<file path="config.mk">
export PLATFORM = asap7
export DESIGN_NAME = proc_control_unit
export DESIGN_NICKNAME = d
export VERILOG_FILES = /design/src/rtl/proc_control_unit.sv
export SDC_FILE = /design/constraint.sdc
export NUM_CORES = 1
export LEC_CHECK = 0
export ABC_CLOCK_PERIOD_IN_PS = 256
export BUFFER_PORTS_ARGS = -buffer_cell BUFx4_ASAP7_75t_R
export CAP_MARGIN = 5
export CORE_MARGIN = 1.5
export CORE_UTILIZATION = 48
export CORNER = TC
export CTS_BUF_LIST = BUFx16f_ASAP7_75t_R
export DETAILED_ROUTE_END_ITERATION = 8
export PLACE_DENSITY = 0.83
export SLEW_MARGIN = 5
export SYNTH_ARGS = -nofsm -noshare
export SYNTH_HDL_FRONTEND = slang
export SYNTH_SLANG_ARGS = --single-unit
</file>
<file path="constraint.sdc">
# times in ps, capacitances in fF
create_clock -name Clock -period 256 [get_ports Clock]
set_clock_uncertainty 20 [all_clocks]
set_input_delay 0 -clock Clock [delete_from_list [all_inputs] [get_ports Clock]]
set_output_delay 0 -clock Clock [all_outputs]
set_load 1 [all_outputs]
</file>
<file path="src/rtl/proc_control_unit.sv">
// Control unit for a simple 9-bit multi-cycle processor.
// Decodes mv / mvi / add / sub from a latched instruction register and sequences
// the bus-source selects and register load enables over states T0..T3.
//
// Run/Done protocol: Run is a request that is sampled only on a fetch edge,
// which is the edge leaving T0 or the edge leaving the final (Done) cycle of an
// instruction. On a fetch edge with Run=1, DIN is captured into IR and T1 is
// entered. Run at any other edge is ignored, so a request there is neither
// queued nor able to abort the instruction in flight. Done pulses for exactly
// one cycle in the last cycle of every instruction. Because that cycle doubles
// as the T0 fetch slot, Run held high chains instructions with no idle cycle.
module proc_control_unit (
  input  logic       Clock,
  input  logic       rst,
  input  logic       Run,
  input  logic [8:0] DIN,
  output logic       R0out,
  output logic       R1out,
  output logic       R2out,
  output logic       R3out,
  output logic       R4out,
  output logic       R5out,
  output logic       R6out,
  output logic       R7out,
  output logic       Gout,
  output logic       DINout,
  output logic       R0in,
  output logic       R1in,
  output logic       R2in,
  output logic       R3in,
  output logic       R4in,
  output logic       R5in,
  output logic       R6in,
  output logic       R7in,
  output logic       Ain,
  output logic       Gin,
  output logic       AddSub,
  output logic       Done,
  output logic       Busy,
  output logic       Err,
  output logic [1:0] dbg_state
);

  typedef enum logic [1:0] {
    T0 = 2'd0,
    T1 = 2'd1,
    T2 = 2'd2,
    T3 = 2'd3
  } state_t;

  localparam logic [2:0] OP_MV  = 3'b000;
  localparam logic [2:0] OP_MVI = 3'b001;
  localparam logic [2:0] OP_ADD = 3'b010;
  localparam logic [2:0] OP_SUB = 3'b011;

  state_t     state_q, state_d;
  logic [8:0] ir_q, ir_d;

  logic [2:0] op;
  logic [2:0] rx;
  logic [2:0] ry;

  logic [7:0] r_out;
  logic [7:0] r_in;
  logic       g_out;
  logic       din_out;
  logic       a_in;
  logic       g_in;
  logic       add_sub;
  logic       done;
  logic       err;

  assign op = ir_q[8:6];
  assign rx = ir_q[5:3];
  assign ry = ir_q[2:0];

  // State and instruction register; reset abandons any instruction at once.
  always_ff @(posedge Clock or negedge rst) begin
    if (!rst) begin
      state_q <= T0;
      ir_q    <= 9'b0;
    end else begin
      state_q <= state_d;
      ir_q    <= ir_d;
    end
  end

  // Moore decode of selects/enables from state and IR only.
  always_comb begin
    r_out   = 8'b0;
    r_in    = 8'b0;
    g_out   = 1'b0;
    din_out = 1'b0;
    a_in    = 1'b0;
    g_in    = 1'b0;
    add_sub = 1'b0;
    done    = 1'b0;
    err     = 1'b0;
    case (state_q)
      T1: begin
        case (op)
          OP_MV: begin
            r_out[ry] = 1'b1;
            r_in[rx]  = 1'b1;
            done      = 1'b1;
          end
          OP_MVI: begin
            din_out   = 1'b1;
            r_in[rx]  = 1'b1;
            done      = 1'b1;
          end
          OP_ADD, OP_SUB: begin
            r_out[rx] = 1'b1;
            a_in      = 1'b1;
          end
          default: begin
            // Illegal opcode: complete immediately, touch nothing.
            done = 1'b1;
            err  = 1'b1;
          end
        endcase
      end
      T2: begin
        r_out[ry] = 1'b1;
        g_in      = 1'b1;
        add_sub   = op[0];
      end
      T3: begin
        g_out    = 1'b1;
        r_in[rx] = 1'b1;
        done     = 1'b1;
      end
      default: ;
    endcase
  end

  // Next state: fetch on T0 or on the final cycle of an instruction, else step.
  always_comb begin
    state_d = state_q;
    ir_d    = ir_q;
    if ((state_q == T0) || done) begin
      if (Run) begin
        ir_d    = DIN;
        state_d = T1;
      end else begin
        state_d = T0;
      end
    end else begin
      case (state_q)
        T1:      state_d = T2;
        T2:      state_d = T3;
        default: state_d = T0;
      endcase
    end
  end

  assign {R7out, R6out, R5out, R4out, R3out, R2out, R1out, R0out} = r_out;
  assign {R7in, R6in, R5in, R4in, R3in, R2in, R1in, R0in}         = r_in;
  assign Gout      = g_out;
  assign DINout    = din_out;
  assign Ain       = a_in;
  assign Gin       = g_in;
  assign AddSub    = add_sub;
  assign Done      = done;
  assign Err       = err;
  assign Busy      = (state_q != T0);
  assign dbg_state = state_q;

endmodule
</file>
Word level (Yosys, flattened, before mapping) --
Index checks and enable logic that the tools add are counted.
Word-level totals: register bits 11, input bits 12, output and inout port bits 26, logic and storage cells 44
Cells by class: magnitude comparators 4, eq/ne operators 6, mux-type cells 22, reductions and logical operators 10
Operators with widths (count):
- case mux 8 bit (2 select lines) | 3
- two-way mux 1 bit | 13
- < comparator 3 x 4 -> 1 bit (second input constant) | 2
- two-way mux 8 bit | 1
- demux 1 bit (select 3 bit) | 2
- equality test 3 x 2 -> 1 bit (second input constant) | 2
- greater-or-equal comparator 3 x 1 -> 1 bit (second input constant) | 2
- equality test 2 bit (second input constant) | 2
- case mux 2 bit (2 select lines) | 1
- OR reduction 2 bit | 2
- OR reduction 4 bit | 1
- equality test 3 x 1 -> 1 bit (second input constant) | 1
- logical NOT 3 bit | 1
- equality test 2 x 1 -> 1 bit (second input constant) | 1
- logical AND 1 bit | 2
- logical NOT 2 bit | 1
- two-way mux 2 bit | 1
- case mux 1 bit (2 select lines) | 1
- AND reduction 2 bit | 1
- nonzero test 2 bit | 1
- logical OR 1 bit | 1

Longest topological paths before layout --
Gate-level depths: netlist (run 1).
word-level depth 6, gate-level depth with buffers 6, mapped depth without buffers 5

Worst setup path before layout (run 1) --
Ideal clock, no wire load.
path kind reg-to-reg, start register state_q[1] (netlist: dbg_state[1]), end register ir_q[4], setup time 8.5 ps, arrival time 210.1 ps, data required time 227.5 ps, slack 17.4 ps, stages on the path, launching flop included 7, buffers on the path 2, clock period less this slack 238.6 ps, cells stage by stage DFFASRHQNx1 BUFx6f INVx6 OR4x2 BUFx6f AND3x1 AO21x2
Between the ends: word-level cells in the longest chain between the ends 4, elaborated cells between the ends (all ways) 6, classes of those cells 2 x eq/ne; 1 x mux; 3 x reduce/logical
Ends and longest elaborated chain:
- start, declared | line 56 | state_t state_q, state_d;
- start signal, assigned | line 83 | state_q <= state_d;
- equality test 2 bit or equality test 2 x 1 -> 1 bit (tied branches) | line 99 | case (state_q)
- case mux 1 bit (2 select lines) | line 99
- logical OR 1 bit (*) | line 141 | if ((state_q == T0) || done) begin
- AND reduction 2 bit (no line) (*)
- end signal, assigned | line 84 | ir_q <= ir_d;
- end, declared | line 57 | logic [8:0] ir_q, ir_d;
Every way passes the cells marked *; elsewhere a longest branch is shown, timed or not. A chain may end at the register's enable or synchronous reset.

Worst setup path after layout (run 1) --
start register state_q[1] (netlist: dbg_state[1]), end output R2out
Between the ends: word-level cells in the longest chain between the ends 2, elaborated cells between the ends (all ways) 3, classes of those cells 2 x eq/ne; 1 x mux
Ends and longest elaborated chain:
- equality test 2 bit or equality test 2 x 1 -> 1 bit (tied branches) | line 99
- case mux 8 bit (2 select lines) (*) | line 99
- end, declared | line 19 | output logic R2out,
Marked as above.

==> results of run 1 <==
==> what timing repair did <==
action	in CTS	in global routing
hold endpoints to repair	21	0
resized for setup	18	12
hold buffers	16	0
cloned	0	2
pin swaps	7	12
setup buffers	3	4
setup endpoints to repair	8	25
==> critical path, stage by stage (launching register included) <==
cell,delay (ps)
DFFASRHQNx1,74
INVx6,12
OR4x2,52
INVx5,12
AND2x4,21
AO32x2,29
BUFx6f,17
==> worst max path at each step <==
| stage | start | cells after the start | endpoint | slack [ps] |
|---|---|---|---|---|
| floorplan | dbg_state[1] | 6 | ir_q[4] | 17 |
| global placement | dbg_state[1] | 6 | R7out | 10 |
| detailed placement | dbg_state[1] | 6 | R4out | 8 |
| CTS | dbg_state[1] | 6 | R2out | -19 |
| global route | dbg_state[0] | 5 | R2out | -24 |
| finish | dbg_state[1] | 6 | R2out | -19 |
==> state kept, by name, summed over array words and instances (netlist names) <==
| signal | cells |
|---|---|
| dbg_state | 2 |
| ir_q | 9 |
==> cells in the final DEF (no fill, tap or decap) <==
cell type	n
BUFx4f	9
AND2x4	3
AO21x2	7
OR3x1	1
DFFASRHQNx1	11
BUFx6f	10
BUFx16f	3
BUFx3	10
INVx5	1
BUFx2	16
INVx6	1
OR4x2	1
OA21x2	7
AO32x2	5
AND4x1	2
NOR2x1	2
BUFx4	21
AO22x2	3
NAND2x2	1
AO21x1	3
NAND2x1	2
OR2x2	1
INVx1	10
TIEHIx1	11
AND2x2	7
INVx2	1
AND3x1	17
==> layer usage <==
metal | routed length, um | share of wire [%] | vias up
M1 | - | - | 455
M2 | 124 | 33 | 627
M3 | 191 | 51 | 111
M4 | 44 | 12 | 20
M5 | 13 | 3.5 | 0
M6 | 0 | 0 | 0
M7 | 0 | 0 | -
==> logic make-up (layout without fill, tap and decap cells) <==
| family | after synthesis | count (layout) | share of synthesized area [%] |
|---|---|---|---|
| other | 1 | 11 | 0.3836 |
| AND/OR/NAND/NOR | 36 | 37 | 29.67 |
| AO/OA/AOI/OAI | 24 | 25 | 23.53 |
| flip-flops | 11 | 11 | 36.57 |
| buffers and inverters | 16 | 82 | 9.847 |
==> power by group through the flow <==
stage | sequential, mW | combinational [mW] | clock, mW
after CTS | 0.0979 | 0.230 | 0.107
after detailed placement | 0.0982 | 0.210 | 0
after global routing | 0.101 | 0.260 | 0.108
final | 0.100 | 0.251 | 0.108
after floorplan | 0.0945 | 0.144 | 0
after global placement | 0.0975 | 0.208 | 0
==> metrics by stage <==
step / setup slack [ps] / total power, mW / area, um^2
finish: -18.74 / 0.4580 / 20.32
detailed placement: 8.226 / 0.3083 / 16.68
global route: -23.81 / 0.4693 / 20.32
floorplan: 17.40 / 0.2389 / 11.84
CTS: -18.52 / 0.4347 / 19.55
global placement: 10.47 / 0.3059 / 16.68
==> layout make-up <==
class                   instances  share of cell area [%]
flip-flops and latches         11                   20.52
repair buffers                 66                   32.93
tie cells                      11                   2.367
inverters                      12                   3.300
well taps                      34                   4.878
clock inverters                 1                  0.2152
multi-input cells              62                   31.06
clock buffers                   3                   4.735
==> reports/results.ini, run 1 <==
[synth]
yosys_warnings = 1
yosys.area.top_type = DFFASRHQNx1
postSynth.asyncResetShare_pct = 100.0
synth_most_common_cell = AND3x1
synth.distinct_cells = 24
ys_seq_area_share_pct = 36.57
avgSynthCellArea_um2 = 0.1296
postSynthCellCount = 88
synth_top_area_share_pct = 36.57
ys_ff_latch = 11
syn-cell-area_um2 = 11.40
synthTopCellsByCount = AND3x1 (17), DFFASRHQNx1 (11), INVx1 (9)
synth_area_leaders = DFFASRHQNx1 (37%), AND3x1 (13%), AO21x2 (6.3%)
synth_flop_cell = DFFASRHQNx1

[die]
die_x_um = 7.873
fp-row-count = 17
io_pins = 38
start_util_pct = 51.11
die_area_um2 = 61.98
fp.dieH_um = 7.873
coreArea_um2 = 22.31

[placed_design]
hpwl_um = 241.8
io_buffer_count = 37
dpl.cell_count = 171
gp_congestion = 0.5047

[route]
routed_wl_um = 374
drc = 0
drtPass1Iterations = 2
wire_per_inst_um = 1.870
via_per_inst = 6.065
via_count = 1213
ant_nets = 0
drtIter0Drc = 25

[layout]
fillers = 71
synthToLayoutAreaGrowth_pct = 78.25
drive_gt1_share_pct = 64.46
final-seq-area_um2 = 4.170
final_cells = 200
fin_nets = 179
final_core_util_pct = 91.11
multi_input_area_um2 = 6.313
diodes = 0

[timing]
tightest_slew_ps = 58.44
report.final.hold_viol_count = 1
worst_slack_ps = -18.74
relSlewSlack_pct = 81.74
setup_violations = 22
rsz0062_at_grt = yes
fin_crit_sh_pct = 107.3
tns_ps = -216.5
finalMaxSlewViolations = 0
finalCriticalPeriod_ps = 274.7
max_freq_mhz = 3640
hold_ws_ps = -0.2108

[global_route]
gr-usage-all-layers_pct = 7.147
gr-total-overflow = 0
grt_util_m4_pct = 3.235
busiest_layer = M3
gr-usage-m3_pct = 15.25
grt_max_degree = 12
grt_util_m2_pct = 14.42
first_global_vias = 1129
grt_pass1_wl_um = 548

[clocking]
h-tree-depth = 1
cts_buffers = 3
clkTransAtPathRegs_ps = 8
clock_sinks = 11
clk_latency_ps = 35
clockRootBuffer = BUFx16f
ctsLongestPathBuffers = 2
tritoncts = built

[outcome]
outcome = finished, violations left
violations = hold timing, setup timing

[pwr]
power.share.combinational_pct = 54.7
ir_drop_mv = 10.70
switchingPower_mw = 0.1572
seqPwrFrac_pct = 21.8
p_int_mw = 0.3008
pwr-share-clk_pct = 23.5
p_leak_nw = 21.54
switching_share_pct = 34.33
powerDensity_nw_per_um2 = 22540

[setup_path]
r2r-end = ir_q[5]
cp-end-kind = output pin
timing.rr.start = dbg_state[1]
crit_path_start_kind = register
rr_worst_depth = 6
critical_path_arrival_ps = 255
r2r_slack_ps = -13
cp.required_ps = 236
worst-setup-path-type = reg2out
cp_max_fo = 4

[worst_hold_path]
hp-class = in2async

[run]
cap_viol_max_count = 0

No activity file was read; power rests on OpenSTA's default activity.
==> inputs of run 2 (changes only) <==
- ABC_AREA: not set -> 1
- CORE_MARGIN: 1.5 -> 1
- CORE_UTILIZATION: 48 -> 53
- PLACE_DENSITY: 0.83 -> 0.85
==> run 2 against run 1 <==
Against the previous run:
- the flow now finishes without violations
- cell area is 28% higher
- sequential share of layout area shrank 4.5 points
- routed wire length increased by 12%
- synthesized cell count rose by 44%
- global-route usage rose by 1.5 points
- core utilization down 4.3 points
- largest power group unchanged
==> reports/results.ini, run 2 <==
[placed_design]
gp_congestion = 0.4721
dpl.cell_count = 213
placed_area_um2 = 21.65
io_buffer_count = 37
hpwl_um = 256.6

[route]
routed_wl_um = 418
wire_per_inst_um = 1.646
drc = 0
wl_m2_um = 134
routed-wl-m4_um = 25
via_per_inst = 5.831
drtIter0Drc = 39
drtPass1Iterations = 2
ant_nets = 0
via_count = 1481
wl_m3_um = 238

[setup_path]
worst-setup-path-type = reg2out
crit_path_start_kind = register
cp-end-kind = output pin
rr_worst_depth = 8
cp.required_ps = 236
cp_max_fo = 7
critical_path_arrival_ps = 234

[timing]
relSlewSlack_pct = 66.19
finalCriticalPeriod_ps = 254.1
fin_crit_sh_pct = 99.24
tightest_slew_ps = 108.2
setup_violations = 0
report.final.hold_viol_count = 0
finalMaxSlewViolations = 0
hold_ws_ps = 2.606
max_freq_mhz = 3936
rsz0062_at_grt = yes

[synth]
avgSynthCellArea_um2 = 0.1310
synth_top_area_share_pct = 25.07
synthTopCellsByCount = OAI21x1 (18), NOR2x1 (15), NAND2x2 (12), NAND3x1 (12)
yosys.area.top_type = DFFASRHQNx1
synth_flop_cell = DFFASRHQNx1
synth_area_leaders = DFFASRHQNx1 (25%), OAI21x1 (13%), NAND3x1 (12%)
ys_seq_area_share_pct = 25.07
ys_ff_latch = 11
synth_most_common_cell = OAI21x1
postSynth.asyncResetShare_pct = 100.0
syn-cell-area_um2 = 16.64
postSynthCellCount = 127
synth.distinct_cells = 23
yosys_warnings = 1

[die]
start_util_pct = 55.39
io_pins = 38
die_x_um = 7.602
fp-row-count = 20
coreArea_um2 = 30.03
fp.dieH_um = 7.602
die_area_um2 = 57.79

[layout]
final_common_cell = BUFx4
layout_common_cells = BUFx4 (32), BUFx2 (21), OAI21x1 (18), NOR2x1 (15), BUFx3 (15)
largest_reg_flops = 9
design_area_um2 = 26.08
final_cells = 254
synthToLayoutAreaGrowth_pct = 56.79
regMostFlops = ir_q
drive_gt1_share_pct = 52.80
fillers = 102
final_core_util_pct = 86.84
multi_input_area_um2 = 10.75
diodes = 0
fin_nets = 227
final-seq-area_um2 = 4.170

[global_route]
grt_pass1_wl_um = 631
grt_max_degree = 12
gr-usage-all-layers_pct = 8.602
gr-total-overflow = 0
first_global_vias = 1360

[clocking]
cts_buffers = 3
clockRootBuffer = BUFx16f
h-tree-depth = 1
clock_sinks = 11
clk_latency_ps = 35
ctsLongestPathBuffers = 2
tritoncts = built
clkTransAtPathRegs_ps = 8

[pwr]
switching_share_pct = 43.76
seqPwrFrac_pct = 17.0
switchingPower_mw = 0.2851
p_leak_nw = 24.42
ir_drop_mv = 19.02
power.share.combinational_pct = 66.8
p_int_mw = 0.3664
power.total_mw = 0.6516
powerDensity_nw_per_um2 = 24980
pwr-share-clk_pct = 16.2

[outcome]
outcome = finished clean

[run]
cap_viol_max_count = 0

[worst_hold_path]
hp-class = in2reg
holdPathStages = 4

[run 2: path summary, 6_finish.rpt]
check / startpoint / end / slack (ps)
worst max register to register: dbg_state[0] / ir_q[3] / 8
min in group asynchronous: rst / ir_q[1] / 4
max in group asynchronous: rst / ir_q[6] / 200
worst min register to register: ir_q[7] / ir_q[7] / 65
worst max-delay path: ir_q[8] / R5out / 2
worst min-delay path: DIN[7] / ir_q[7] / 3
[run 2: routing by layer]
layer / share of wire (%) / global-route usage (%) / up-vias
M1: - / - / 568
M5: 4.5 / 3.785 / 0
M6: 0 / 0 / 0
M4: 6.0 / 2.708 / 27
M3: 57 / 19.06 / 102
M7: 0 / 0 / -
M2: 32 / 16.28 / 784
[run 2: cell families (layout without fill, tap and decap cells)]
kind of cell / count (synthesis) / in the layout / synth area share, %
compound gates: 23 / 23 / 15.69
buf+inv: 20 / 97 / 10.87
flops: 11 / 11 / 25.07
other cells: 1 / 11 / 0.2629
simple gates: 72 / 72 / 48.12
[run 2: layout make-up]
class | instances | area share, %
repair buffers | 80 | 29.57
clock buffers | 3 | 3.689
well taps | 40 | 4.472
tie cells | 11 | 1.845
multi-input cells | 95 | 41.20
clock inverters | 1 | 0.1677
inverters | 13 | 3.074
flip-flops and latches | 11 | 15.99
[run 2: through the flow]
| step | TNS (ps) | setup WS [ps] |
|---|---|---|
| floorplan | 0 | 13.12 |
| global placement | 0 | 15.50 |
| detailed placement | 0 | 9.892 |
| CTS | 0 | 0.3295 |
| finish | 0 | 1.937 |
| global route | -15.32 | -5.186 |
[run 2: power by group through the flow]
stage	Combinational, mW	Clock (mW)	Sequential [mW]
global placement	0.345	0	0.113
CTS	0.388	0.105	0.112
global route	0.451	0.108	0.112
detailed placement	0.349	0	0.114
floorplan	0.284	0	0.110
finish	0.435	0.106	0.111
[run 2: repair_timing]
action	4_1_cts	5_1_grt
hold buffers	21	0
endpoints found under the hold margin	21	0
setup endpoints to repair	8	19
gates resized for setup	2	12
pin swaps	4	9
gates cloned	0	1
setup buffers	7	8
[run 2: worst max-delay path, cell delays in order (launching register included)]
cell	delay, ps
DFFASRHQNx1	65
BUFx6f	29
NAND2x2	16
NOR2x2	25
NAND2x1	22
OAI21x1	13
BUFx4	27
==> inputs of run 3 (changes only) <==
- ABC_AREA: 1 -> not set
- CORE_UTILIZATION: 53 -> 48
- PLACE_DENSITY: 0.85 -> 0.83
==> run 3 against run 2 <==
Against the previous run:
- the run now ends with setup timing unresolved
- final cell count down 21%
- largest power group unchanged
- global-route usage up 0.76 points
- sequential power down 13%
- routed wire length down 6.2%
- register-to-register slack worse by 26 ps
- power down 28%
- critical path depth unchanged
- cell area down 21%
- maximum frequency down 8.5%
==> reports/results.ini, run 3 (synthesized netlist as in run 1, its figures left out) <==
[layout]
final_common_cell = BUFx4
fin_nets = 180
diodes = 0
final_cells = 201
layout_common_cells = BUFx4 (29), AND3x1 (17), BUFx2 (16)
regMostFlops = ir_q
drive_gt1_share_pct = 64.67
design_area_um2 = 20.51
synthToLayoutAreaGrowth_pct = 79.92
largest_reg_flops = 9

[timing]
fin_crit_sh_pct = 108.5
tightest_slew_ps = 55.50
finalCriticalPeriod_ps = 277.8
report.final.hold_viol_count = 0
hold_ws_ps = 2.607
relSlewSlack_pct = 82.66
rsz0062_at_grt = yes
setup_violations = 17
finalMaxSlewViolations = 0
worst_slack_ps = -21.75
max_freq_mhz = 3600

[setup_path]
cp-end-kind = output pin
cp-startpoint = dbg_state[0]
timing.rr.start = dbg_state[1]
cp_max_fo = 8
crit_path_start_kind = register
rr_worst_depth = 7
worst-setup-path-type = reg2out
critical_path_arrival_ps = 258
cp.required_ps = 236

[clocking]
h-tree-depth = 1
tritoncts = built
cts_buffers = 3
clkTransAtPathRegs_ps = 8
clockRootBuffer = BUFx16f
clock_sinks = 11
ctsLongestPathBuffers = 2
clk_latency_ps = 35

[route]
wire_per_inst_um = 1.950
routed_wl_um = 392
ant_nets = 0
via_per_inst = 6.443
via_count = 1295
drtIter0Drc = 25
drc = 0
drtPass1Iterations = 2

[die]
start_util_pct = 51.69
die_x_um = 6.873
coreArea_um2 = 22.06
die_area_um2 = 47.24
fp.dieH_um = 6.873
io_pins = 38
fp-row-count = 17

[outcome]
violations = setup timing
outcome = finished, violations left

[global_route]
gr-usage-all-layers_pct = 9.360
first_global_vias = 1164
grt_pass1_wl_um = 571
gr-total-overflow = 0
grt_max_degree = 12

[pwr]
ir_drop_mv = 10.79
p_leak_nw = 22.09
powerDensity_nw_per_um2 = 22750

[placed_design]
gp_congestion = 0.5127
placed_area_um2 = 16.77
hpwl_um = 226.8
dpl.cell_count = 172
io_buffer_count = 37

[run]
cap_viol_max_count = 0

[worst_hold_path]
hp-class = in2async

==> run 3: timing repair <==
| action | CTS | global route |
|---|---|---|
| hold buffers | 16 | 0 |
| setup buffers | 3 | 4 |
| gates resized for setup | 19 | 8 |
| gates cloned | 0 | 2 |
| setup endpoints to repair | 8 | 17 |
| endpoints found under the hold margin | 21 | 0 |
| pin swaps | 10 | 11 |
==> run 3: layout make-up <==
type | count | area (um^2)
repair buffers | 67 | 6.867
multi-input cells | 62 | 6.313
flip-flops and latches | 11 | 4.170
fillers | 60 | 1.545
well taps | 34 | 0.9914
clock buffers | 3 | 0.9623
inverters | 12 | 0.6853
tie cells | 11 | 0.4811
clock inverters | 1 | 0.04374
==> run 3: worst paths after layout <==
| path | end | slack, ps |
|---|---|---|
| worst max-delay path | R2out | -22 |
| worst min-delay path | ir_q[3] | 3 |
| worst max register to register | ir_q[4] | -18 |
| worst min register to register | ir_q[6] | 61 |
| max in group asynchronous | dbg_state[0] | 200 |
| min in group Clock | ir_q[8] | 6 |
==> run 3: metrics by stage <==
stage / utilization, % / power (mW) / worst slack, ps / TNS, ps
2_1_floorplan: - / 0.2389 / 17.40 / 0
3_3_place_gp: 76.01 / 0.3076 / 10.75 / 0
3_5_place_dp: 76.01 / 0.3102 / 6.461 / 0
4_1_cts: 89.16 / 0.4390 / -18.43 / -178.1
5_1_grt: 92.99 / 0.4783 / -25.06 / -334.5
6_report: 92.99 / 0.4667 / -21.75 / -275.7
==> run 3: layer usage <==
layer / global-route usage, % / vias to the layer above / wire [um]
M7: 0 / - / 0
M6: 0 / 0 / 0
M5: 2.627 / 0 / 21
M4: 3.173 / 30 / 50
M3: 20.69 / 153 / 202
M2: 18.59 / 655 / 118
M1: - / 457 / -
==> run 3: power by group <==
| part | total [mW] | internal, mW | leakage, nW | switching, mW |
|---|---|---|---|---|
| combinational | 0.263 | 0.148 | 18.6 | 0.115 |
| sequential | 0.0970 | 0.0777 | 1.92 | 0.0194 |
| clock | 0.107 | 0.0815 | 1.56 | 0.0252 |
==> run 3: worst max-delay path: stages (launching register included) <==
cell and delay, ps:
DFFASRHQNx1 59, BUFx3 28, INVx3 15, AND4x1 39
OA21x2 31, AO32x2 31, BUFx6f 17
